This design was run with modified .lib files in place of the original ASAP7 PDK's. Gate delays, capacitances and power were changed (see the excerpt below), so these are not the results of the original ASAP7. The PDK's .lef, .gds and wire RC files are unchanged.

File: config.mk
export PLATFORM = asap7
export DESIGN_NAME = pmem_line_adapter_flat
export DESIGN_NICKNAME = d
export VERILOG_FILES = /design/src/rtl/pmem_line_adapter_pkg.sv /design/src/rtl/pmem_line_adapter_if.sv /design/src/rtl/pmem_line_adapter_line_word_buffer.sv /design/src/rtl/pmem_line_adapter.sv /design/src/flat_wrapper.sv
export SDC_FILE = /design/constraint.sdc
export NUM_CORES = 1
export LEC_CHECK = 0
export BUFFER_PORTS_ARGS = -buffer_cell BUFx4_ASAP7_75t_R
export CORE_MARGIN = 1.2
export CORE_UTILIZATION = 40
export CORNER = WC
export DETAILED_ROUTE_END_ITERATION = 10
export GPL_ROUTABILITY_DRIVEN = 0
export HOLD_SLACK_MARGIN = 2.0
export PLACE_DENSITY = 0.74
export RECOVER_POWER = 100
export SLEW_MARGIN = 15
export SYNTH_ARGS = -nofsm -noshare
export SYNTH_HDL_FRONTEND = slang
export SYNTH_SLANG_ARGS = --single-unit
export WC_NLDM_LIB_FILES = /design/modified/asap7sc7p5t_AO_RVT_SS_nldm_211120.lib /design/modified/asap7sc7p5t_INVBUF_RVT_SS_nldm_220122.lib /design/modified/asap7sc7p5t_OA_RVT_SS_nldm_211120.lib /design/modified/asap7sc7p5t_SIMPLE_RVT_SS_nldm_211120.lib /design/modified/asap7sc7p5t_SEQ_RVT_SS_nldm_220123.lib
File: constraint.sdc
# times in ps, capacitances in fF
create_clock -name clk -period 450 [get_ports clk]
set_input_delay 22.5 -clock clk [delete_from_list [all_inputs] [get_ports clk]]
set_output_delay 22.5 -clock clk [all_outputs]
set_load 3 [all_outputs]
File: src/rtl/pmem_line_adapter_pkg.sv
// Shared LC-3b memory types: word, cache line and beat index, plus line/word helpers.
// The line adapter and its read assembler both import this package.
package lc3b_types;

   localparam int WORDS_PER_LINE   = 8;
   localparam int LINE_OFFSET_BITS = 4;

   typedef logic [15:0]                  lc3b_word;
   typedef logic [127:0]                 lc3b_line;
   typedef logic [2:0]                   lc3b_beat_idx;
   typedef logic [15:LINE_OFFSET_BITS]   lc3b_tag;

   // Word k of a line lives at bits [16k+15:16k]; {idx, 4'b0} keeps the offset 7 bits wide.
   function automatic lc3b_word line_word(input lc3b_line line, input lc3b_beat_idx idx);
      return line[{idx, 4'b0} +: 16];
   endfunction

   function automatic lc3b_word beat_addr(input lc3b_tag tag, input lc3b_beat_idx idx);
      return {tag, idx, 1'b0};
   endfunction

endpackage

File: src/rtl/pmem_line_adapter_if.sv
// Bus bundles on both sides of the line adapter: line-granular arbiter port and the
// narrow word-wide main-memory port.
interface pmem_line_if;
   import lc3b_types::*;

   logic     pmem_read;
   logic     pmem_write;
   lc3b_word pmem_address;
   lc3b_line pmem_wdata;
   logic     pmem_resp;
   lc3b_line pmem_rdata;

   modport master (output pmem_read, pmem_write, pmem_address, pmem_wdata,
                   input  pmem_resp, pmem_rdata);
   modport slave  (input  pmem_read, pmem_write, pmem_address, pmem_wdata,
                   output pmem_resp, pmem_rdata);
endinterface

interface mem_word_if;
   import lc3b_types::*;

   logic     mem_req;
   logic     mem_we;
   lc3b_word mem_addr;
   lc3b_word mem_wdata;
   logic     mem_ready;
   logic     mem_rvalid;
   lc3b_word mem_rdata;

   modport master (output mem_req, mem_we, mem_addr, mem_wdata,
                   input  mem_ready, mem_rvalid, mem_rdata);
   modport slave  (input  mem_req, mem_we, mem_addr, mem_wdata,
                   output mem_ready, mem_rvalid, mem_rdata);
endinterface

File: src/rtl/pmem_line_adapter_line_word_buffer.sv
// 128-bit read-assembly register: one indexed 16-bit write port and a synchronous clear.
module line_word_buffer
   import lc3b_types::*;
(
   input  logic         clk,
   input  logic         reset_n,
   input  logic         clear,
   input  logic         we,
   input  lc3b_beat_idx idx,
   input  lc3b_word     wdata,
   output lc3b_line     line
);

   // NOTE: this is a flop array rather than a RAM, so it takes the async reset and
   // pmem_rdata reads as zero straight out of reset.
   always_ff @(posedge clk or negedge reset_n) begin
      if (!reset_n) begin
         line <= '0;
      end else if (clear) begin
         line <= '0;
      end else if (we) begin
         line[{idx, 4'b0} +: 16] <= wdata;
      end
   end

endmodule

File: src/rtl/pmem_line_adapter.sv
// Splits arbiter line reads/writes into eight 16-bit beats on the main-memory port and
// returns a one-cycle pmem_resp per completed line.
module pmem_line_adapter
   import lc3b_types::*;
(
   input  logic        clk,
   input  logic        reset_n,
   pmem_line_if.slave  line_bus,
   mem_word_if.master  word_bus
);

   typedef enum logic [2:0] {
      IDLE, RD_REQ, RD_WAIT, WR_REQ, DONE, RECOVER
   } state_t;

   state_t       state, state_next;
   lc3b_beat_idx k, k_next;
   lc3b_tag      tag;
   lc3b_line     wline;
   logic         start;
   logic         rd_start;
   logic         rd_store;
   logic         unused_offset;

   assign unused_offset = ^line_bus.pmem_address[LINE_OFFSET_BITS-1:0];

   // NOTE: sequential state uses non-blocking assignments so every flop samples the
   // pre-edge value of every other flop, independent of statement order.
   always_ff @(posedge clk or negedge reset_n) begin
      if (!reset_n) begin
         state <= IDLE;
         k     <= '0;
         tag   <= '0;
         wline <= '0;
      end else begin
         state <= state_next;
         k     <= k_next;
         if (start) begin
            tag   <= line_bus.pmem_address[15:LINE_OFFSET_BITS];
            wline <= line_bus.pmem_wdata;
         end
      end
   end

   // NOTE: every signal driven here gets its default first, so no path can infer a latch.
   always_comb begin
      state_next = state;
      k_next     = k;
      start      = 1'b0;
      rd_start   = 1'b0;
      rd_store   = 1'b0;
      case (state)
         IDLE: begin
            k_next = '0;
            if (line_bus.pmem_write) begin
               start      = 1'b1;
               state_next = WR_REQ;
            end else if (line_bus.pmem_read) begin
               start      = 1'b1;
               rd_start   = 1'b1;
               state_next = RD_REQ;
            end
         end
         RD_REQ: begin
            if (word_bus.mem_ready) state_next = RD_WAIT;
         end
         RD_WAIT: begin
            if (word_bus.mem_rvalid) begin
               rd_store = 1'b1;
               if (k == lc3b_beat_idx'(WORDS_PER_LINE - 1)) begin
                  state_next = DONE;
               end else begin
                  k_next     = k + 3'd1;
                  state_next = RD_REQ;
               end
            end
         end
         WR_REQ: begin
            // Write beats are posted: acceptance alone retires the beat.
            if (word_bus.mem_ready) begin
               if (k == lc3b_beat_idx'(WORDS_PER_LINE - 1)) state_next = DONE;
               else                                         k_next     = k + 3'd1;
            end
         end
         DONE:    state_next = RECOVER;
         RECOVER: state_next = IDLE;
         default: state_next = IDLE;
      endcase
   end

   line_word_buffer u_rd_buf (
      .clk     (clk),
      .reset_n (reset_n),
      .clear   (rd_start),
      .we      (rd_store),
      .idx     (k),
      .wdata   (word_bus.mem_rdata),
      .line    (line_bus.pmem_rdata)
   );

   assign word_bus.mem_req   = (state == RD_REQ) || (state == WR_REQ);
   assign word_bus.mem_we    = (state == WR_REQ);
   assign word_bus.mem_addr  = beat_addr(tag, k);
   assign word_bus.mem_wdata = line_word(wline, k);
   assign line_bus.pmem_resp = (state == DONE);

endmodule

File: src/flat_wrapper.sv
// flat-port wrapper written by rule: the top's interface ports become plain ports
module pmem_line_adapter_flat import lc3b_types::*;
  (clk, reset_n, line_bus_pmem_read, line_bus_pmem_write, line_bus_pmem_address, line_bus_pmem_wdata, line_bus_pmem_resp, line_bus_pmem_rdata, word_bus_mem_req, word_bus_mem_we, word_bus_mem_addr, word_bus_mem_wdata, word_bus_mem_ready, word_bus_mem_rvalid, word_bus_mem_rdata);
  pmem_line_if line_bus_i ();
  mem_word_if word_bus_i ();
  input  logic clk;
  input  logic reset_n;
  input wire logic [$bits(line_bus_i.pmem_read)-1:0] line_bus_pmem_read;
  input wire logic [$bits(line_bus_i.pmem_write)-1:0] line_bus_pmem_write;
  input wire logic [$bits(line_bus_i.pmem_address)-1:0] line_bus_pmem_address;
  input wire logic [$bits(line_bus_i.pmem_wdata)-1:0] line_bus_pmem_wdata;
  output wire logic [$bits(line_bus_i.pmem_resp)-1:0] line_bus_pmem_resp;
  output wire logic [$bits(line_bus_i.pmem_rdata)-1:0] line_bus_pmem_rdata;
  output wire logic [$bits(word_bus_i.mem_req)-1:0] word_bus_mem_req;
  output wire logic [$bits(word_bus_i.mem_we)-1:0] word_bus_mem_we;
  output wire logic [$bits(word_bus_i.mem_addr)-1:0] word_bus_mem_addr;
  output wire logic [$bits(word_bus_i.mem_wdata)-1:0] word_bus_mem_wdata;
  input wire logic [$bits(word_bus_i.mem_ready)-1:0] word_bus_mem_ready;
  input wire logic [$bits(word_bus_i.mem_rvalid)-1:0] word_bus_mem_rvalid;
  input wire logic [$bits(word_bus_i.mem_rdata)-1:0] word_bus_mem_rdata;
  assign line_bus_i.pmem_read = line_bus_pmem_read;
  assign line_bus_i.pmem_write = line_bus_pmem_write;
  assign line_bus_i.pmem_address = line_bus_pmem_address;
  assign line_bus_i.pmem_wdata = line_bus_pmem_wdata;
  assign line_bus_pmem_resp = line_bus_i.pmem_resp;
  assign line_bus_pmem_rdata = line_bus_i.pmem_rdata;
  assign word_bus_mem_req = word_bus_i.mem_req;
  assign word_bus_mem_we = word_bus_i.mem_we;
  assign word_bus_mem_addr = word_bus_i.mem_addr;
  assign word_bus_mem_wdata = word_bus_i.mem_wdata;
  assign word_bus_i.mem_ready = word_bus_mem_ready;
  assign word_bus_i.mem_rvalid = word_bus_mem_rvalid;
  assign word_bus_i.mem_rdata = word_bus_mem_rdata;
  pmem_line_adapter u_core (.clk(clk), .reset_n(reset_n), .line_bus(line_bus_i), .word_bus(word_bus_i));
endmodule
File: asap7_excerpts/config.mk
# From asap7/config.mk (excerpt)
# The design's config.mk overrides what is set with ?=.
export DONT_USE_CELLS          = *x1p*_ASAP7* *xp*_ASAP7*
export DONT_USE_CELLS          += SDF* ICG*
export IO_PLACER_H             ?= M4
export IO_PLACER_V             ?= M5
export MIN_ROUTING_LAYER       ?= M2
export MIN_CLK_ROUTING_LAYER   ?= M4
export MAX_ROUTING_LAYER       ?= M7
File: asap7_excerpts/tech.lef
# From asap7/lef/asap7_tech_1x_201209.lef (excerpt)
LAYER M1
  TYPE ROUTING ;
  DIRECTION VERTICAL ;
  PITCH 0.036 ;
  WIDTH 0.018 ;
END M1
LAYER M2
  TYPE ROUTING ;
  DIRECTION HORIZONTAL ;
  WIDTH 0.018 ;
  PITCH 0.045 0.036 ;
END M2
LAYER M3
  TYPE ROUTING ;
  DIRECTION VERTICAL ;
  PITCH 0.036 ;
  WIDTH 0.018 ;
END M3
LAYER M4
  TYPE ROUTING ;
  DIRECTION HORIZONTAL ;
  PITCH 0.048 ;
  WIDTH 0.024 ;
END M4
LAYER M5
  TYPE ROUTING ;
  DIRECTION VERTICAL ;
  PITCH 0.048 ;
  WIDTH 0.024 ;
END M5
LAYER M6
  TYPE ROUTING ;
  DIRECTION HORIZONTAL ;
  PITCH 0.064 ;
  WIDTH 0.032 ;
END M6
LAYER M7
  TYPE ROUTING ;
  DIRECTION VERTICAL ;
  PITCH 0.064 ;
  WIDTH 0.032 ;
  TYPE ROUTING ;
  DIRECTION VERTICAL ;
END M7
# From asap7/lef/asap7sc7p5t_28_R_1x_220121a.lef (excerpt)
SITE asap7sc7p5t
  CLASS CORE ;
  SIZE 0.054 BY 0.270 ;
END asap7sc7p5t
File: asap7_excerpts/setRC.tcl
# From asap7/setRC.tcl (excerpt)
# kohm/um and fF/um, for estimates until the routed wires are extracted.
set_layer_rc -layer M2 -resistance 4.62311E-02 -capacitance 1.84542E-01
set_layer_rc -layer M3 -resistance 3.63251E-02 -capacitance 1.53955E-01
set_layer_rc -layer M4 -resistance 2.03083E-02 -capacitance 1.89434E-01
set_layer_rc -layer M5 -resistance 1.93005E-02 -capacitance 1.71593E-01
set_layer_rc -layer M6 -resistance 1.18619E-02 -capacitance 1.76146E-01
set_layer_rc -layer M7 -resistance 1.25311E-02 -capacitance 1.47030E-01
set_wire_rc -signal -resistance 3.23151E-02 -capacitance 1.73323E-01
set_wire_rc -clock -resistance 5.13971E-02 -capacitance 1.44549E-01
File: asap7_excerpts/modified/cells.lib
/* Modified .lib (not the original ASAP7 values) */
/* An excerpt, not the whole library; the values are the modified ones that the flow read. It holds,
   for a selection of cell families, the type with the most instances after synthesis (run 1). It
   also covers part of the worst setup path after layout (run 1). Delay tables are given for some
   arcs of that path, cut to the rows and columns near its slews and loads. Of an arc's conditions,
   only those that set its delay on the path are kept. The other tables are samples, cut to their
   first index points. Units and nominal conditions, the same in each file, are given once.
   Everything else is left out. */
/* /design/modified/asap7sc7p5t_AO_RVT_SS_nldm_211120.lib (modified) */
library (asap7sc7p5t_AO_RVT_SS_nldm_211120) {
  delay_model : table_lookup;
  capacitive_load_unit (1,ff);
  leakage_power_unit : "1pW";
  time_unit : "1ps";
  voltage_unit : "1V";
  input_threshold_pct_fall : 50;
  input_threshold_pct_rise : 50;
  nom_voltage : 0.63;
  output_threshold_pct_fall : 50;
  output_threshold_pct_rise : 50;
  slew_lower_threshold_pct_fall : 10;
  slew_lower_threshold_pct_rise : 10;
  slew_upper_threshold_pct_fall : 90;
  slew_upper_threshold_pct_rise : 90;
  lu_table_template (delay_template_7x7_x1) {
    variable_1 : input_net_transition;
    variable_2 : total_output_net_capacitance;
  }
  power_lut_template (power_template_7x7_x1) {
    variable_1 : input_transition_time;
    variable_2 : total_output_net_capacitance;
  }
  cell (AO21x1_ASAP7_75t_R) {
    area : 0.08748;
    leakage_power () {
      value : 957.342;
    }
    pin (Y) {
      direction : output;
      function : "(A1 * A2) + (B)";
      max_capacitance : 46.08;
      timing () {
        related_pin : "A1";
        timing_sense : positive_unate;
        timing_type : combinational;
        cell_rise (delay_template_7x7_x1) {
          index_1 ("5, 10, 20");
          index_2 ("0.72, 1.44, 2.88");
          values ( \
            "21.0961, 25.5853, 33.856", \
            "22.1757, 26.6675, 34.937", \
            "24.2637, 28.7262, 36.9984" \
          );
        }
      }
      internal_power () {
        related_pin : "B";
        when : "(!A1 * !A2)";
        rise_power (power_template_7x7_x1) {
          index_1 ("5, 10, 20");
          index_2 ("0.72, 1.44");
          values ( \
            "0.0437607, 0.0451963", \
            "0.0424931, 0.0439842", \
            "0.0401625, 0.0414818" \
          );
        }
      }
    }
    pin (A1) {
      direction : input;
      capacitance : 0.4682;
    }
    pin (A2) {
      direction : input;
      capacitance : 0.480709;
    }
    pin (B) {
      direction : input;
      capacitance : 0.481518;
    }
  }
}
/* /design/modified/asap7sc7p5t_INVBUF_RVT_SS_nldm_220122.lib (modified) */
library (asap7sc7p5t_INVBUF_RVT_SS_nldm_211120) {
  lu_table_template (delay_template_7x7_x1) {
    variable_1 : input_net_transition;
    variable_2 : total_output_net_capacitance;
  }
  cell (BUFx2_ASAP7_75t_R) {
    area : 0.0729;
    leakage_power () {
      value : 1169.26;
    }
    pin (Y) {
      direction : output;
      function : "A";
      max_capacitance : 92.16;
      timing () {
        related_pin : "A";
        timing_sense : positive_unate;
        timing_type : combinational;
        cell_rise (delay_template_7x7_x1) {
          index_1 ("20, 40");
          index_2 ("1.44, 2.88");
          values ( \
            "26.9073, 31.6534", \
            "33.0318, 37.7963" \
          );
        }
      }
    }
    pin (A) {
      direction : input;
      capacitance : 0.602735;
    }
  }
  cell (INVx1_ASAP7_75t_R) {
    area : 0.04374;
    leakage_power () {
      value : 487.939;
    }
    pin (Y) {
      direction : output;
      function : "!A";
      max_capacitance : 46.08;
      timing () {
        related_pin : "A";
        timing_sense : negative_unate;
        timing_type : combinational;
        cell_rise (delay_template_7x7_x1) {
          index_1 ("5, 10");
          index_2 ("0.72, 1.44");
          values ( \
            "11.7245, 17.2555", \
            "13.8125, 19.3816" \
          );
        }
      }
    }
    pin (A) {
      direction : input;
      capacitance : 0.520889;
    }
  }
}
/* /design/modified/asap7sc7p5t_OA_RVT_SS_nldm_211120.lib (modified) */
library (asap7sc7p5t_OA_RVT_SS_nldm_211120) {
  lu_table_template (delay_template_7x7_x1) {
    variable_1 : input_net_transition;
    variable_2 : total_output_net_capacitance;
  }
  power_lut_template (power_template_7x7_x1) {
    variable_1 : input_transition_time;
    variable_2 : total_output_net_capacitance;
  }
  cell (OA211x2_ASAP7_75t_R) {
    area : 0.11664;
    leakage_power () {
      value : 1436.62;
    }
    pin (Y) {
      direction : output;
      function : "(A1 * B * C) + (A2 * B * C)";
      max_capacitance : 92.16;
      timing () {
        related_pin : "B";
        timing_sense : positive_unate;
        timing_type : combinational;
        when : "(A1 * !A2 * C)";
        cell_fall (delay_template_7x7_x1) {
          index_1 ("20, 40, 80");
          index_2 ("2.88, 5.76");
          values ( \
            "65.0723, 75.3676", \
            "72.2675, 82.535", \
            "87.7591, 98.0153" \
          );
        }
      }
      internal_power () {
        related_pin : "C";
        when : "(!A1 * A2 * B)";
        rise_power (power_template_7x7_x1) {
          index_1 ("5, 10, 20");
          index_2 ("1.44, 2.88, 5.76");
          values ( \
            "0.121131, 0.124306, 0.128819", \
            "0.120562, 0.123745, 0.128301", \
            "0.119559, 0.122995, 0.127487" \
          );
        }
      }
    }
    pin (A1) {
      direction : input;
      capacitance : 0.570173;
    }
    pin (A2) {
      direction : input;
      capacitance : 0.606568;
    }
    pin (B) {
      direction : input;
      capacitance : 0.459827;
    }
    pin (C) {
      direction : input;
      capacitance : 0.472697;
    }
  }
}
/* /design/modified/asap7sc7p5t_SIMPLE_RVT_SS_nldm_211120.lib (modified) */
library (asap7sc7p5t_SIMPLE_RVT_SS_nldm_211120) {
  lu_table_template (delay_template_7x7_x1) {
    variable_1 : input_net_transition;
    variable_2 : total_output_net_capacitance;
  }
  cell (AND2x2_ASAP7_75t_R) {
    area : 0.08748;
    leakage_power () {
      value : 2077.78;
    }
    pin (Y) {
      direction : output;
      function : "(A * B)";
      max_capacitance : 92.16;
      timing () {
        related_pin : "A";
        timing_sense : positive_unate;
        timing_type : combinational;
        cell_rise (delay_template_7x7_x1) {
          index_1 ("5, 10, 20");
          index_2 ("1.44, 2.88");
          values ( \
            "28.0483, 33.6723", \
            "29.4617, 35.0829", \
            "32.0583, 37.662" \
          );
        }
      }
    }
    pin (A) {
      direction : input;
      capacitance : 0.443021;
    }
    pin (B) {
      direction : input;
      capacitance : 0.485484;
    }
  }
  cell (NAND2x1_ASAP7_75t_R) {
    area : 0.08748;
    leakage_power () {
      value : 764.925;
    }
    pin (Y) {
      direction : output;
      function : "(!A) + (!B)";
      max_capacitance : 46.08;
    }
    pin (A) {
      direction : input;
      capacitance : 0.767666;
    }
    pin (B) {
      direction : input;
      capacitance : 0.767289;
    }
  }
  cell (NAND2x2_ASAP7_75t_R) {
    area : 0.1458;
    pin (Y) {
      direction : output;
      function : "(!A) + (!B)";
      max_capacitance : 92.16;
      timing () {
        related_pin : "A";
        timing_sense : negative_unate;
        timing_type : combinational;
        cell_fall (delay_template_7x7_x1) {
          index_1 ("20, 40");
          index_2 ("1.44, 2.88");
          values ( \
            "21.1599, 26.2137", \
            "26.408, 32.5158" \
          );
        }
      }
    }
    pin (A) {
      direction : input;
      capacitance : 1.48671;
    }
    pin (B) {
      direction : input;
      capacitance : 1.58609;
    }
  }
  cell (NOR2x1_ASAP7_75t_R) {
    area : 0.08748;
    leakage_power () {
      value : 1068.5;
    }
    pin (Y) {
      direction : output;
      function : "(!A * !B)";
      max_capacitance : 46.08;
      timing () {
        related_pin : "A";
        timing_sense : negative_unate;
        timing_type : combinational;
        cell_rise (delay_template_7x7_x1) {
          index_1 ("5, 10, 20");
          index_2 ("0.72, 1.44, 2.88");
          values ( \
            "12.9686, 17.2932, 25.848", \
            "14.4864, 18.8431, 27.433", \
            "17.114, 21.5033, 30.1455" \
          );
        }
      }
    }
    pin (A) {
      direction : input;
      capacitance : 1.07183;
    }
    pin (B) {
      direction : input;
      capacitance : 1.08945;
    }
  }
  cell (OR3x1_ASAP7_75t_R) {
    area : 0.08748;
    leakage_power () {
      value : 697.009;
    }
    pin (Y) {
      direction : output;
      function : "(A) + (B) + (C)";
      max_capacitance : 46.08;
      timing () {
        related_pin : "A";
        timing_sense : positive_unate;
        timing_type : combinational;
        cell_rise (delay_template_7x7_x1) {
          index_1 ("5, 10, 20");
          index_2 ("0.72, 1.44, 2.88");
          values ( \
            "22.7159, 28.4707, 39.498", \
            "24.7753, 30.5583, 41.6376", \
            "28.8822, 34.6345, 45.5879" \
          );
        }
      }
    }
    pin (A) {
      direction : input;
      capacitance : 0.494261;
    }
    pin (B) {
      direction : input;
      capacitance : 0.459813;
    }
    pin (C) {
      direction : input;
      capacitance : 0.460282;
    }
  }
  cell (TIEHIx1_ASAP7_75t_R) {
    area : 0.04374;
    leakage_power () {
      value : 0.677112;
    }
    pin (H) {
      direction : output;
      function : "1";
    }
  }
}
/* /design/modified/asap7sc7p5t_SEQ_RVT_SS_nldm_220123.lib (modified) */
library (asap7sc7p5t_SEQ_RVT_SS_nldm_220123) {
  lu_table_template (delay_template_7x7) {
    variable_1 : input_net_transition;
    variable_2 : total_output_net_capacitance;
  }
  power_lut_template (passive_power_template_7x1) {
    variable_1 : input_transition_time;
  }
  cell (DFFASRHQNx1_ASAP7_75t_R) {
    area : 0.37908;
    leakage_power () {
      value : 4164.57;
    }
    pin (QN) {
      direction : output;
      function : "IQN";
      max_capacitance : 46.08;
      timing () {
        related_pin : "CLK";
        timing_sense : non_unate;
        timing_type : rising_edge;
        cell_rise (delay_template_7x7) {
          index_1 ("20, 40");
          index_2 ("0.72, 1.44");
          values ( \
            "85.8297, 94.4722", \
            "93.1887, 101.809" \
          );
        }
      }
    }
    pin (CLK) {
      direction : input;
      capacitance : 0.494739;
      internal_power () {
        when : "(!D * !RESETN * !SETN * !QN)";
        rise_power (passive_power_template_7x1) {
          index_1 ("5, 10, 20");
          values ( \
            "0.146465, 0.14538, 0.143662" \
          );
        }
      }
    }
    pin (D) {
      direction : input;
      capacitance : 0.601705;
    }
    pin (RESETN) {
      direction : input;
      capacitance : 0.802588;
    }
    pin (SETN) {
      direction : input;
      capacitance : 1.17011;
    }
    ff (IQN,IQNN) {
      clear : "!SETN";
      clocked_on : "CLK";
      next_state : "!D";
      preset : "!RESETN";
    }
  }
}
(results with the modified .lib)
Cells and area after synthesis (run 1), for the excerpt's cell types.
Cells by type: DFFASRHQNx1 (number 274, area of all instances 103.868 um^2); INVx1 (number 194, area of all instances 8.486 um^2); AO21x1 (number 182, area of all instances 15.921 um^2); OA211x2 (number 155, area of all instances 18.079 um^2); BUFx2 (number 87, area of all instances 6.342 um^2); NAND2x1 (number 81, area of all instances 7.086 um^2); AND2x2 (number 74, area of all instances 6.474 um^2); NOR2x1 (number 71, area of all instances 6.211 um^2); OR3x1 (number 53, area of all instances 4.636 um^2); NAND2x2 (number 2, area of all instances 0.292 um^2); TIEHIx1 (number 1, area of all instances 0.044 um^2); types not in the excerpt (19) (number 128, area of all instances 15.105 um^2); all cells (number 1302, area of all instances 192.543 um^2).

Cell delays on the worst setup path of the routed design (run 1). With extracted wires. A load is pins plus wire; the timer also models wire resistance, so a delay can differ from the table's value at that load.

Path kind: register -> output. Launch clock arrival: 113.3 ps.

Arc by arc: DFFASRHQNx1 (arc CLK to QN, transitions rise to rise, wire delay to the input 0.0 ps, input transition 25.0 ps, load 1.39 fF, cell delay 95.7 ps, arrival at the output 209.0 ps); BUFx6f (arc A to Y, transitions rise to rise, wire delay to the input 0.1 ps, input transition 42.9 ps, load 10.90 fF, cell delay 37.7 ps, arrival at the output 246.8 ps); BUFx2 (arc A to Y, transitions rise to rise, wire delay to the input 3.1 ps, input transition 32.3 ps, load 1.54 fF, cell delay 31.0 ps, arrival at the output 280.8 ps); BUFx6f (arc A to Y, transitions rise to rise, wire delay to the input 0.1 ps, input transition 16.0 ps, load 8.18 fF, cell delay 27.6 ps, arrival at the output 308.6 ps); NAND2x2 (arc A to Y, transitions rise to fall, wire delay to the input 1.4 ps, input transition 24.2 ps, load 0.66 fF, cell delay 19.4 ps, arrival at the output 329.3 ps); OA211x2 (arc B to Y, transitions fall to fall, wire delay to the input 0.1 ps, input transition 29.4 ps, load 3.00 fF, cell delay 68.5 ps, arrival at the output 398.0 ps); OA33x2 (arc A3 to Y, transitions fall to fall, wire delay to the input 1.2 ps, input transition 33.7 ps, load 1.96 fF, cell delay 71.4 ps, arrival at the output 470.6 ps); BUFx6f (arc A to Y, transitions fall to fall, wire delay to the input 0.3 ps, input transition 31.2 ps, load 3.29 fF, cell delay 29.6 ps, arrival at the output 500.6 ps).

Arrival: 501.2 ps. Data required time: 427.5 ps. Slack: -73.7 ps.

(results with the modified .lib)
==> impl_metrics.json, run 1 <==
{
  "p_sw_w": 0.00128,
  "num_rows": 80,
  "power_frac_clock_pct": 13.8,
  "final_max_slew_viol_count": 58,
  "grt_max_degree": 105,
  "peakVddDrop_uv": 6290,
  "criticalPathCategory": "reg2out",
  "drc_errors": 0,
  "postRouteAntennaNets": 0,
  "area_delta_synth_final_pct": 47.1,
  "syn_avg_cell_area_um2": 0.148,
  "fin_setup_tns_ps": -2713,
  "insertedDiodeCount": 0,
  "max_stage_delay_ps": 96,
  "drt-total-wl_um": 6370,
  "layout.nets": 2489,
  "min_from": "line_bus_pmem_wdata[65]",
  "yosys-top-cells-count": "DFFASRHQNx1 (274), INVx1 (194), AO21x1 (182), OA211x2 (155), BUFx2 (87)",
  "combPwrFrac_pct": 59.0,
  "wl_per_cell_um": 2.56,
  "worstPathCellList": "BUFx6f -> BUFx2 -> BUFx6f -> NAND2x2 -> OA211x2 -> OA33x2 -> BUFx6f",
  "swShare_pct": 45.3,
  "ys_async_sr_fraction_pct": 100,
  "grt-ovfl-total": 0,
  "cts_tree": "built",
  "numPortBuffers": 323,
  "synthesis.area_um2": 193,
  "grt_pass1_vias": 15916,
  "clock_sinks": 274,
  "place_area_um2": 241,
  "die_h_um": 24.3,
  "synth-main-ff-cell": "DFFASRHQNx1",
  "setup_violations": 147,
  "hold_viol_final": 0,
  "cp.required_ps": 428,
  "cts_buffers": 16,
  "dr.pass1.iters": 4,
  "yosysTopAreaCell": "DFFASRHQNx1",
  "start_kind": "flop",
  "htree_levels": 1,
  "fin_crit_sh_pct": 116,
  "seq_area_frac_synth_pct": 53.9,
  "ios": 329,
  "syn_inst": 1302,
  "crit_start": "u_core.k[1]",
  "cap_violations": 0,
  "dieArea_um2": 592,
  "synthDominantCellAreaShare_pct": 53.9,
  "synth.top_cells.by_area": "DFFASRHQNx1 (54%), OA211x2 (9.4%), AO21x1 (8.3%), INVx1 (4.4%), NAND2x1 (3.7%)",
  "dr.first_iter.drc_count": 628,
  "final.min_clock_period_ps": 524,
  "clk_pin_slew_ps": 29,
  "internal_power_w": 0.00154,
  "rsz0062_at_grt": "true",
  "min_path_type": "in2reg",
  "fin_area_um2": 283,
  "root_buffer": "BUFx8",
  "synth_most_common_cell": "DFFASRHQNx1",
  "drt-vias-per-instance": 7.01,
  "ys_seq_elements": 274,
  "cts_buffer_depth": 3,
  "leakage_nw": 2320,
  "slew_headroom_pct": -17.9,
  "arrival_ps": 501,
  "setup_ws_ps": -73.7,
  "insertion_delay_ps": 115,
  "grt.total_usage_pct": 12.4,
  "r2r_setup_slack_ps": -66,
  "yosysWarnings": 1,
  "p_total_w": 0.00282,
  "cp_max_fo": 6,
  "fillers": 2153,
  "clock_skew_ps": 12.6,
  "max_freq_mhz": 1910,
  "crit_top_cell": "BUFx6f",
  "via_count": 17473,
  "grt_pass1_wl_um": 9300,
  "dp_hpwl_um": 4060,
  "cp-end-kind": "output port",
  "slowest_stage": "DFFASRHQNx1",
  "powerDensity_nw_per_um2": 9940,
  "violations": "slew limit, setup timing",
  "r2r_start": "u_core.k[1]",
  "seqPwrFrac_pct": 27.2,
  "coreArea_um2": 472,
  "tightest_slew_ps": 377,
  "ys_types": 30,
  "status": "complete, but fails checks",
  "die_w_um": 24.3,
  "drive_above_1_share_pct": 50.7,
  "start_util_pct": 40.8
}
cell type report:
cell class | instances | area (um^2) | area share, %
Tap cell | 160 | 4.67 | 1.65
Sequential cell | 274 | 104 | 36.7
Multi-Input combinational cell | 727 | 73.8 | 26.1
Timing Repair Buffer | 835 | 74.3 | 26.2
Clock buffer | 17 | 5.02 | 1.77
Clock inverter | 11 | 0.962 | 0.340
Inverter | 194 | 8.57 | 3.03
Tie cell | 275 | 12.0 | 4.25
per-layer routing:
layer,global-route usage [%],vias up,wire [um]
M7,0,-,0
M6,0,0,0
M5,2.57,2,232
M4,3.53,202,957
M3,26.7,1710,3220
M2,27.7,9451,1960
M1,-,6108,-
final timing paths:
check	to	cells past startpoint
worst max register to register	u_core.u_rd_buf.line[126]	8
worst max-delay path	word_bus_mem_wdata[10]	7
worst min-delay path	u_core.wline[65]	5
max in group asynchronous	u_core.wline[58]	6
worst min register to register	u_core.wline[67]	2
min in group asynchronous	u_core.u_rd_buf.line[11]	5
worst max-delay path, delay by kind of cell (launching register included):
family | cells | cell delay, ps
AND/OR/NAND/NOR | 1 | 19
AO/OA/AOI/OAI | 2 | 140
flip-flops | 1 | 96
buffers and inverters | 4 | 126
registers in the layout (all words and copies together), names as in the netlist:
| signal | count |
|---|---|
| u_core.tag | 12 |
| u_core.wline | 128 |
| u_core.state | 3 |
| u_core.u_rd_buf.line | 128 |
| u_core.k | 3 |
metrics by stage:
stage | setup slack [ps] | instances | util (%) | hold WS [ps]
after floorplan | -8.05 | 1575 | - | -7.44
after global placement | -4.89 | 2019 | 51.1 | 41.9
after detailed placement | -8.68 | 2019 | 51.1 | 42.4
after CTS | -69.7 | 2468 | 59.3 | 2.03
after global routing | -83.5 | 2493 | 60.0 | 6.80
final | -73.7 | 2493 | 60.0 | 9.81
cell families (layout without fill, tap and decap cells):
| group | after synthesis | in the layout | synth area share (%) |
|---|---|---|---|
| AO/OA/AOI/OAI | 429 | 429 | 23.5 |
| buffers and inverters | 299 | 1057 | 8.82 |
| AND/OR/NAND/NOR | 298 | 298 | 13.7 |
| flip-flops | 274 | 274 | 53.9 |
| other | 2 | 275 | 0.0454 |
what timing repair did:
action                                  CTS  global route
hold buffers                            403             6
setup buffers                            10            12
cloned                                    8             9
pin swaps                                19            33
endpoints found under the setup margin   37           118
hold endpoints to repair                328            14
power groups by stage:
stage	sequential, W	combinational (W)	clock [W]
2_1_floorplan	0.000742	0.000976	0
3_3_place_gp	0.000757	0.00142	0
3_5_place_dp	0.000760	0.00143	0
4_1_cts	0.000755	0.00161	0.000389
5_1_grt	0.000777	0.00173	0.000406
6_report	0.000766	0.00166	0.000389
cells in the final DEF, fill, tap and decap left out, types with 2 or more instances in the layout:
| cell type | n |
|---|---|
| BUFx4f | 4 |
| BUFx4 | 308 |
| OR3x1 | 52 |
| AO221x1 | 12 |
| AND3x1 | 8 |
| DFFASRHQNx1 | 274 |
| NAND2x2 | 32 |
| NAND2x1 | 51 |
| OA211x2 | 155 |
| INVx2 | 5 |
| BUFx5 | 4 |
| OA33x2 | 8 |
| INVx1 | 192 |
| NOR2x1 | 70 |
| AO32x1 | 2 |
| AOI21x1 | 6 |
| OAI22x1 | 8 |
| OA22x2 | 4 |
| BUFx8 | 3 |
| BUFx16f | 15 |
| AND2x4 | 5 |
| BUFx2 | 451 |
| BUFx10 | 2 |
| BUFx12f | 2 |
| AND2x2 | 69 |
| OR2x2 | 2 |
| OA21x2 | 36 |
| TIEHIx1 | 274 |
| AO21x1 | 182 |
| INVx5 | 2 |
| OAI21x1 | 13 |
| BUFx3 | 24 |
| INVx3 | 3 |
| OR4x1 | 5 |
| BUFx6f | 39 |
Power figures use the tool's default switching activity.
==> run 2: changes to the inputs <==
--- a/config.mk
+++ b/config.mk
@@ -9,6 +9,7 @@
 export CORE_MARGIN = 1.2
 export CORE_UTILIZATION = 40
 export CORNER = WC
+export CTS_CLUSTER_DIAMETER = 30
 export DETAILED_ROUTE_END_ITERATION = 10
 export GPL_ROUTABILITY_DRIVEN = 0
 export HOLD_SLACK_MARGIN = 2.0
@@ -18,4 +19,5 @@
 export SYNTH_ARGS = -nofsm -noshare
 export SYNTH_HDL_FRONTEND = slang
 export SYNTH_SLANG_ARGS = --single-unit
+export TNS_END_PERCENT = 50
 export WC_NLDM_LIB_FILES = /design/modified/asap7sc7p5t_AO_RVT_SS_nldm_211120.lib /design/modified/asap7sc7p5t_INVBUF_RVT_SS_nldm_220122.lib /design/modified/asap7sc7p5t_OA_RVT_SS_nldm_211120.lib /design/modified/asap7sc7p5t_SIMPLE_RVT_SS_nldm_211120.lib /design/modified/asap7sc7p5t_SEQ_RVT_SS_nldm_220123.lib
(results with the modified .lib)
==> run 2 against run 1 <==
  * The flow still finishes with violations (slew limit, setup timing)
  * Register-to-register slack got worse by 6 ps
  * Via count is essentially flat
  * Clock skew decreased by 2.6 ps
  * Cell count up 0.48%
  * Sequential power decreased by 0.9%
  * Hold slack better by 1.1 ps
  * Sequential share of layout area shrank 0.34 points
  * Flip-flop and latch count is the same
  * Critical path type unchanged
  * Largest power group unchanged
==> impl_metrics.json, run 2 (synthesis results as in run 1) <==
{
  "dr.pass1.iters": 5,
  "instances_no_fill": 2505,
  "start_kind": "flop",
  "status": "complete, but fails checks",
  "rsz0062_at_grt": "true",
  "min_from": "line_bus_pmem_wdata[23]",
  "ios": 329,
  "cts_buffers": 16,
  "final_max_slew_viol_count": 58,
  "r2r-end": "u_core.wline[44]",
  "final_common_cell": "BUFx2",
  "peakVddDrop_uv": 5780,
  "drc_errors": 0,
  "layout.nets": 2504,
  "postRouteAntennaNets": 0,
  "fin_crit_sh_pct": 120,
  "grt.total_usage_pct": 12.2,
  "via_count": 17483,
  "clock_sinks": 274,
  "grt-ovfl-total": 0,
  "r2r_cells": 7,
  "drt-total-wl_um": 6310,
  "hold_viol_final": 0,
  "whs_endpoint": "u_core.wline[23]",
  "setup_violations": 108,
  "num_rows": 80,
  "fin_setup_tns_ps": -3976,
  "cap_violations": 0,
  "violations": "slew limit, setup timing",
  "leakage_nw": 2370,
  "grt_pass1_vias": 15768,
  "insertedDiodeCount": 0,
  "die_w_um": 24.3,
  "seq_area_um2": 104,
  "r2r_setup_slack_ps": -71,
  "root_buffer": "BUFx8",
  "cp_max_fo": 7,
  "dieArea_um2": 592,
  "numPortBuffers": 323,
  "dp_hpwl_um": 3980,
  "powerDensity_nw_per_um2": 9830,
  "arrival_ps": 515,
  "start_util_pct": 40.8,
  "multi_input_area_um2": 73.5,
  "tightest_slew_ps": 408,
  "cts_buffer_depth": 3,
  "final_cell_mix": "BUFx2 (460), BUFx4 (309), DFFASRHQNx1 (274), TIEHIx1 (274), INVx1 (192)",
  "clock_skew_ps": 10.0,
  "r2r_start": "u_core.state[2]",
  "cts_tree": "built",
  "max_freq_mhz": 1860,
  "fillers": 2050,
  "dp.cells": 2015,
  "wl_per_cell_um": 2.52,
  "cp-end-kind": "output port",
  "cp.required_ps": 428,
  "dr.first_iter.drc_count": 495,
  "grt_max_degree": 131,
  "grt_pass1_wl_um": 9160,
  "slew_headroom_pct": -27.4,
  "area_delta_synth_final_pct": 48.5,
  "drive_above_1_share_pct": 50.8,
  "die_h_um": 24.3,
  "criticalPathCategory": "reg2out",
  "clk_pin_slew_ps": 24,
  "drt-vias-per-instance": 6.98,
  "min_path_type": "in2reg",
  "coreArea_um2": 472,
  "final.min_clock_period_ps": 538,
  "setup_ws_ps": -88.0,
  "htree_levels": 1,
  "largest_registers": "u_core.u_rd_buf.line x128, u_core.wline x128, u_core.tag x12",
  "worstHoldPathCells": 5,
  "insertion_delay_ps": 112
}
==> run 2: cell count changes in the layout (fill, tap and decap cells not counted), moves of 2 or more <==
cell     before  now
BUFx12f       2    7
NAND2x2      32   27
BUFx2       451  460
NAND2x1      51   56
INVx5         2    0
BUFx24        0    2
==> run 2: layout make-up <==
cell class / count / share of cell area, %
Sequential cell: 274 / 36.3
Timing Repair Buffer: 850 / 27.0
Multi-Input combinational cell: 727 / 25.7
Tie cell: 275 / 4.21
Inverter: 194 / 3.00
Clock buffer: 17 / 1.75
Tap cell: 160 / 1.63
Clock inverter: 8 / 0.367
==> run 2: through the flow <==
step | hold WS [ps] | util (%) | setup slack [ps] | instance area [um^2] | power [W]
3_3_place_gp | 49.9 | 51.0 | 3.55 | 241 | 0.00217
2_1_floorplan | -7.44 | - | -8.05 | 204 | 0.00172
5_1_grt | 7.19 | 60.5 | -100 | 286 | 0.00290
3_5_place_dp | 50.3 | 51.0 | -3.53 | 241 | 0.00219
4_1_cts | 2.06 | 59.6 | -77.2 | 282 | 0.00274
6_report | 11.0 | 60.5 | -88.0 | 286 | 0.00281
==> run 2: layer usage <==
layer	GRT usage (%)	wire length, um	vias to the layer above
M4	3.49	944	196
M1	-	-	6135
M2	27.6	1940	9443
M6	0	0	0
M7	0	0	-
M5	3.03	269	0
M3	25.5	3150	1709
==> run 2: repair_timing <==
action | in CTS | in global routing
endpoints found under the hold margin | 354 | 27
setup buffers | 18 | 20
pin swaps | 27 | 37
endpoints found under the setup margin | 100 | 177
hold buffers | 413 | 5
cloned | 7 | 4
==> run 2: how the worst max path moves through the flow <==
| stage | from | end | slack (ps) | cells after the start |
|---|---|---|---|---|
| after floorplan | u_core.state[0] | u_core.u_rd_buf.line[102] | -8 | 6 |
| after global placement | u_core.state[1] | u_core.u_rd_buf.line[59] | 4 | 5 |
| after detailed placement | u_core.state[1] | u_core.u_rd_buf.line[39] | -4 | 5 |
| after CTS | u_core.k[1] | word_bus_mem_wdata[11] | -77 | 7 |
| after global routing | u_core.k[1] | word_bus_mem_wdata[2] | -100 | 8 |
| final | u_core.k[1] | word_bus_mem_wdata[12] | -88 | 7 |
==> run 2: where the power goes <==
part	internal, W	switching, W	total, W
registers	0.000621	0.000137	0.000759
logic	0.000766	0.000904	0.00167
clock network	0.000160	0.000218	0.000378
total	0.00155	0.00126	0.00281
==> run 2: worst max-delay path, stage by stage, from the launching register on <==
cell and delay (ps):
DFFASRHQNx1 97, BUFx3 40, BUFx12f 30, BUFx12f 29
NAND2x1 23, OA211x2 74, OA33x2 72, BUFx6f 30
==> run 3: changes to the inputs <==
--- a/config.mk
+++ b/config.mk
@@ -7,13 +7,13 @@
 export LEC_CHECK = 0
 export BUFFER_PORTS_ARGS = -buffer_cell BUFx4_ASAP7_75t_R
 export CORE_MARGIN = 1.2
-export CORE_UTILIZATION = 40
+export CORE_UTILIZATION = 42
 export CORNER = WC
 export CTS_CLUSTER_DIAMETER = 30
 export DETAILED_ROUTE_END_ITERATION = 10
 export GPL_ROUTABILITY_DRIVEN = 0
 export HOLD_SLACK_MARGIN = 2.0
-export PLACE_DENSITY = 0.74
+export PLACE_DENSITY = 0.77
 export RECOVER_POWER = 100
 export SLEW_MARGIN = 15
 export SYNTH_ARGS = -nofsm -noshare
(results with the modified .lib)
==> run 3 against run 2 <==
  * Global-route usage is 0.71 points higher
  * Largest power group unchanged
  * Routed wire length is 0.24% higher
  * Highest routed layer unchanged
  * Power is 0.64% lower
  * Clock skew is 0.70 ps higher
  * Critical path depth is 1 higher
  * Non-clock buffer count is 23 lower
  * The flow still finishes with violations (slew limit, setup timing)
  * Largest cell class unchanged
  * Die area is 4.3% lower
  * Via count is 1.2% higher
  * Sequential share of layout area is 0.64 points higher
==> impl_metrics.json, run 3 (synthesis results as in run 1) <==
{
  "grt_pass1_wl_um": 9280,
  "numPortBuffers": 323,
  "wl_per_cell_um": 2.55,
  "htree_levels": 1,
  "dr.pass1.iters": 4,
  "fin_crit_sh_pct": 118,
  "max_stage_delay_ps": 88,
  "p_total_w": 0.00279,
  "drt-total-wl_um": 6320,
  "cp-end-kind": "output port",
  "drc_errors": 0,
  "setup_ws_ps": -81.6,
  "fin_area_um2": 281,
  "r2r_cells": 7,
  "die_h_um": 23.8,
  "rsz0062_at_grt": "true",
  "cap_violations": 0,
  "worstPathCellList": "BUFx3 -> BUFx6f -> BUFx12f -> NAND2x2 -> OA211x2 -> OR3x1 -> OA21x2 -> BUFx4f",
  "start_kind": "flop",
  "final_common_cell": "BUFx2",
  "criticalPathCategory": "reg2out",
  "die_w_um": 23.8,
  "final_cell_mix": "BUFx2 (452), BUFx4 (314), DFFASRHQNx1 (274), TIEHIx1 (274), INVx1 (192)",
  "num_rows": 78,
  "drive_above_1_share_pct": 49.5,
  "place_area_um2": 241,
  "cts_buffers": 16,
  "coreArea_um2": 449,
  "cp-endpoint": "word_bus_mem_wdata[2]",
  "tightest_slew_ps": 406,
  "insertedDiodeCount": 0,
  "clock_sinks": 274,
  "grt_max_degree": 90,
  "cp.required_ps": 428,
  "powerDensity_nw_per_um2": 9940,
  "fin_setup_tns_ps": -1487,
  "final.min_clock_period_ps": 532,
  "via_count": 17694,
  "max_freq_mhz": 1880,
  "cp_max_fo": 7,
  "slew_headroom_pct": -26.8,
  "r2r_setup_slack_ps": -18,
  "insertion_delay_ps": 114,
  "dieArea_um2": 567,
  "arrival_ps": 509,
  "slowest_stage": "DFFASRHQNx1",
  "grt_pass1_vias": 15727,
  "leakage_nw": 2290,
  "setup_violations": 74,
  "start_util_pct": 42.9,
  "hold_viol_final": 0,
  "r2r-end": "u_core.wline[85]",
  "grt.total_usage_pct": 12.9,
  "fillers": 1903,
  "final_max_slew_viol_count": 105,
  "root_buffer": "BUFx8",
  "area_delta_synth_final_pct": 45.9,
  "clock_skew_ps": 10.7,
  "crit_start": "u_core.k[1]",
  "largest_registers": "u_core.u_rd_buf.line x128, u_core.wline x128, u_core.tag x12",
  "timing.hold.ws_ps": 9.94,
  "status": "complete, but fails checks",
  "drt-vias-per-instance": 7.13,
  "r2r_start": "u_core.state[1]",
  "layout.nets": 2481,
  "clk_pin_slew_ps": 24,
  "violations": "slew limit, setup timing",
  "cts_tree": "built",
  "min_path_type": "in2reg",
  "peakVddDrop_uv": 4900,
  "dr.first_iter.drc_count": 615,
  "postRouteAntennaNets": 0,
  "ios": 329,
  "cts_buffer_depth": 3,
  "dp_hpwl_um": 4020,
  "grt-ovfl-total": 0
}
run 3: where the power goes:
group          internal, W  switching [W]
Sequential        0.000621       0.000135
Clock             0.000162       0.000226
Combinational     0.000741       0.000904
Total              0.00152        0.00127
run 3: repair_timing:
item / in CTS / in global routing
endpoints found under the setup margin: 16 / 140
hold endpoints to repair: 357 / 6
hold buffers: 412 / 3
pin swaps: 13 / 31
setup buffers: 8 / 7
cloned: 8 / 2
run 3: how the worst min path moves through the flow:
stage	slack [ps]	startpoint	depth (start not counted)	endpoint
after floorplan	-7	reset_n	0	u_core.k[0]
after global placement	37	reset_n	1	u_core.u_rd_buf.line[94]
after detailed placement	38	reset_n	1	u_core.u_rd_buf.line[94]
after CTS	-2	line_bus_pmem_wdata[96]	4	u_core.wline[96]
after global routing	5	line_bus_pmem_wdata[93]	5	u_core.wline[93]
final	10	line_bus_pmem_wdata[17]	5	u_core.wline[17]
run 3: through the flow:
stage,cells,utilization (%),worst slack (ps)
5_1_grt,2481,62.5,-94.8
3_3_place_gp,2012,53.6,11.9
3_5_place_dp,2012,53.6,9.60
4_1_cts,2468,62.3,-80.1
6_report,2481,62.5,-81.6
2_1_floorplan,1575,-,-8.05
run 3: final cells by class:
class	count	area (um^2)	share of cell area, %
tie	275	12.0	4.28
clock inverter	11	1.14	0.405
timing repair buffer	827	73.3	26.1
inverter	194	8.70	3.10
multi-input combinational	727	72.3	25.7
clock buffer	17	5.02	1.79
sequential	274	104	37.0
tap	156	4.55	1.62
run 3: layer usage:
metal | wire [um] | global-route usage (%) | vias up
M7 | 0 | 0 | -
M4 | 988 | 3.73 | 211
M3 | 3120 | 26.9 | 1890
M2 | 1940 | 29.4 | 9501
M6 | 0 | 0 | 0
M1 | - | - | 6092
M5 | 275 | 3.08 | 0
run 3: worst max-delay path: cells and delay by family (launching register included):
family	cells	cell delay (ps)
buffers and inverters	4	128
AOI/OAI and AO/OA	2	98
DFF	1	88
and+or+nand+nor	2	77
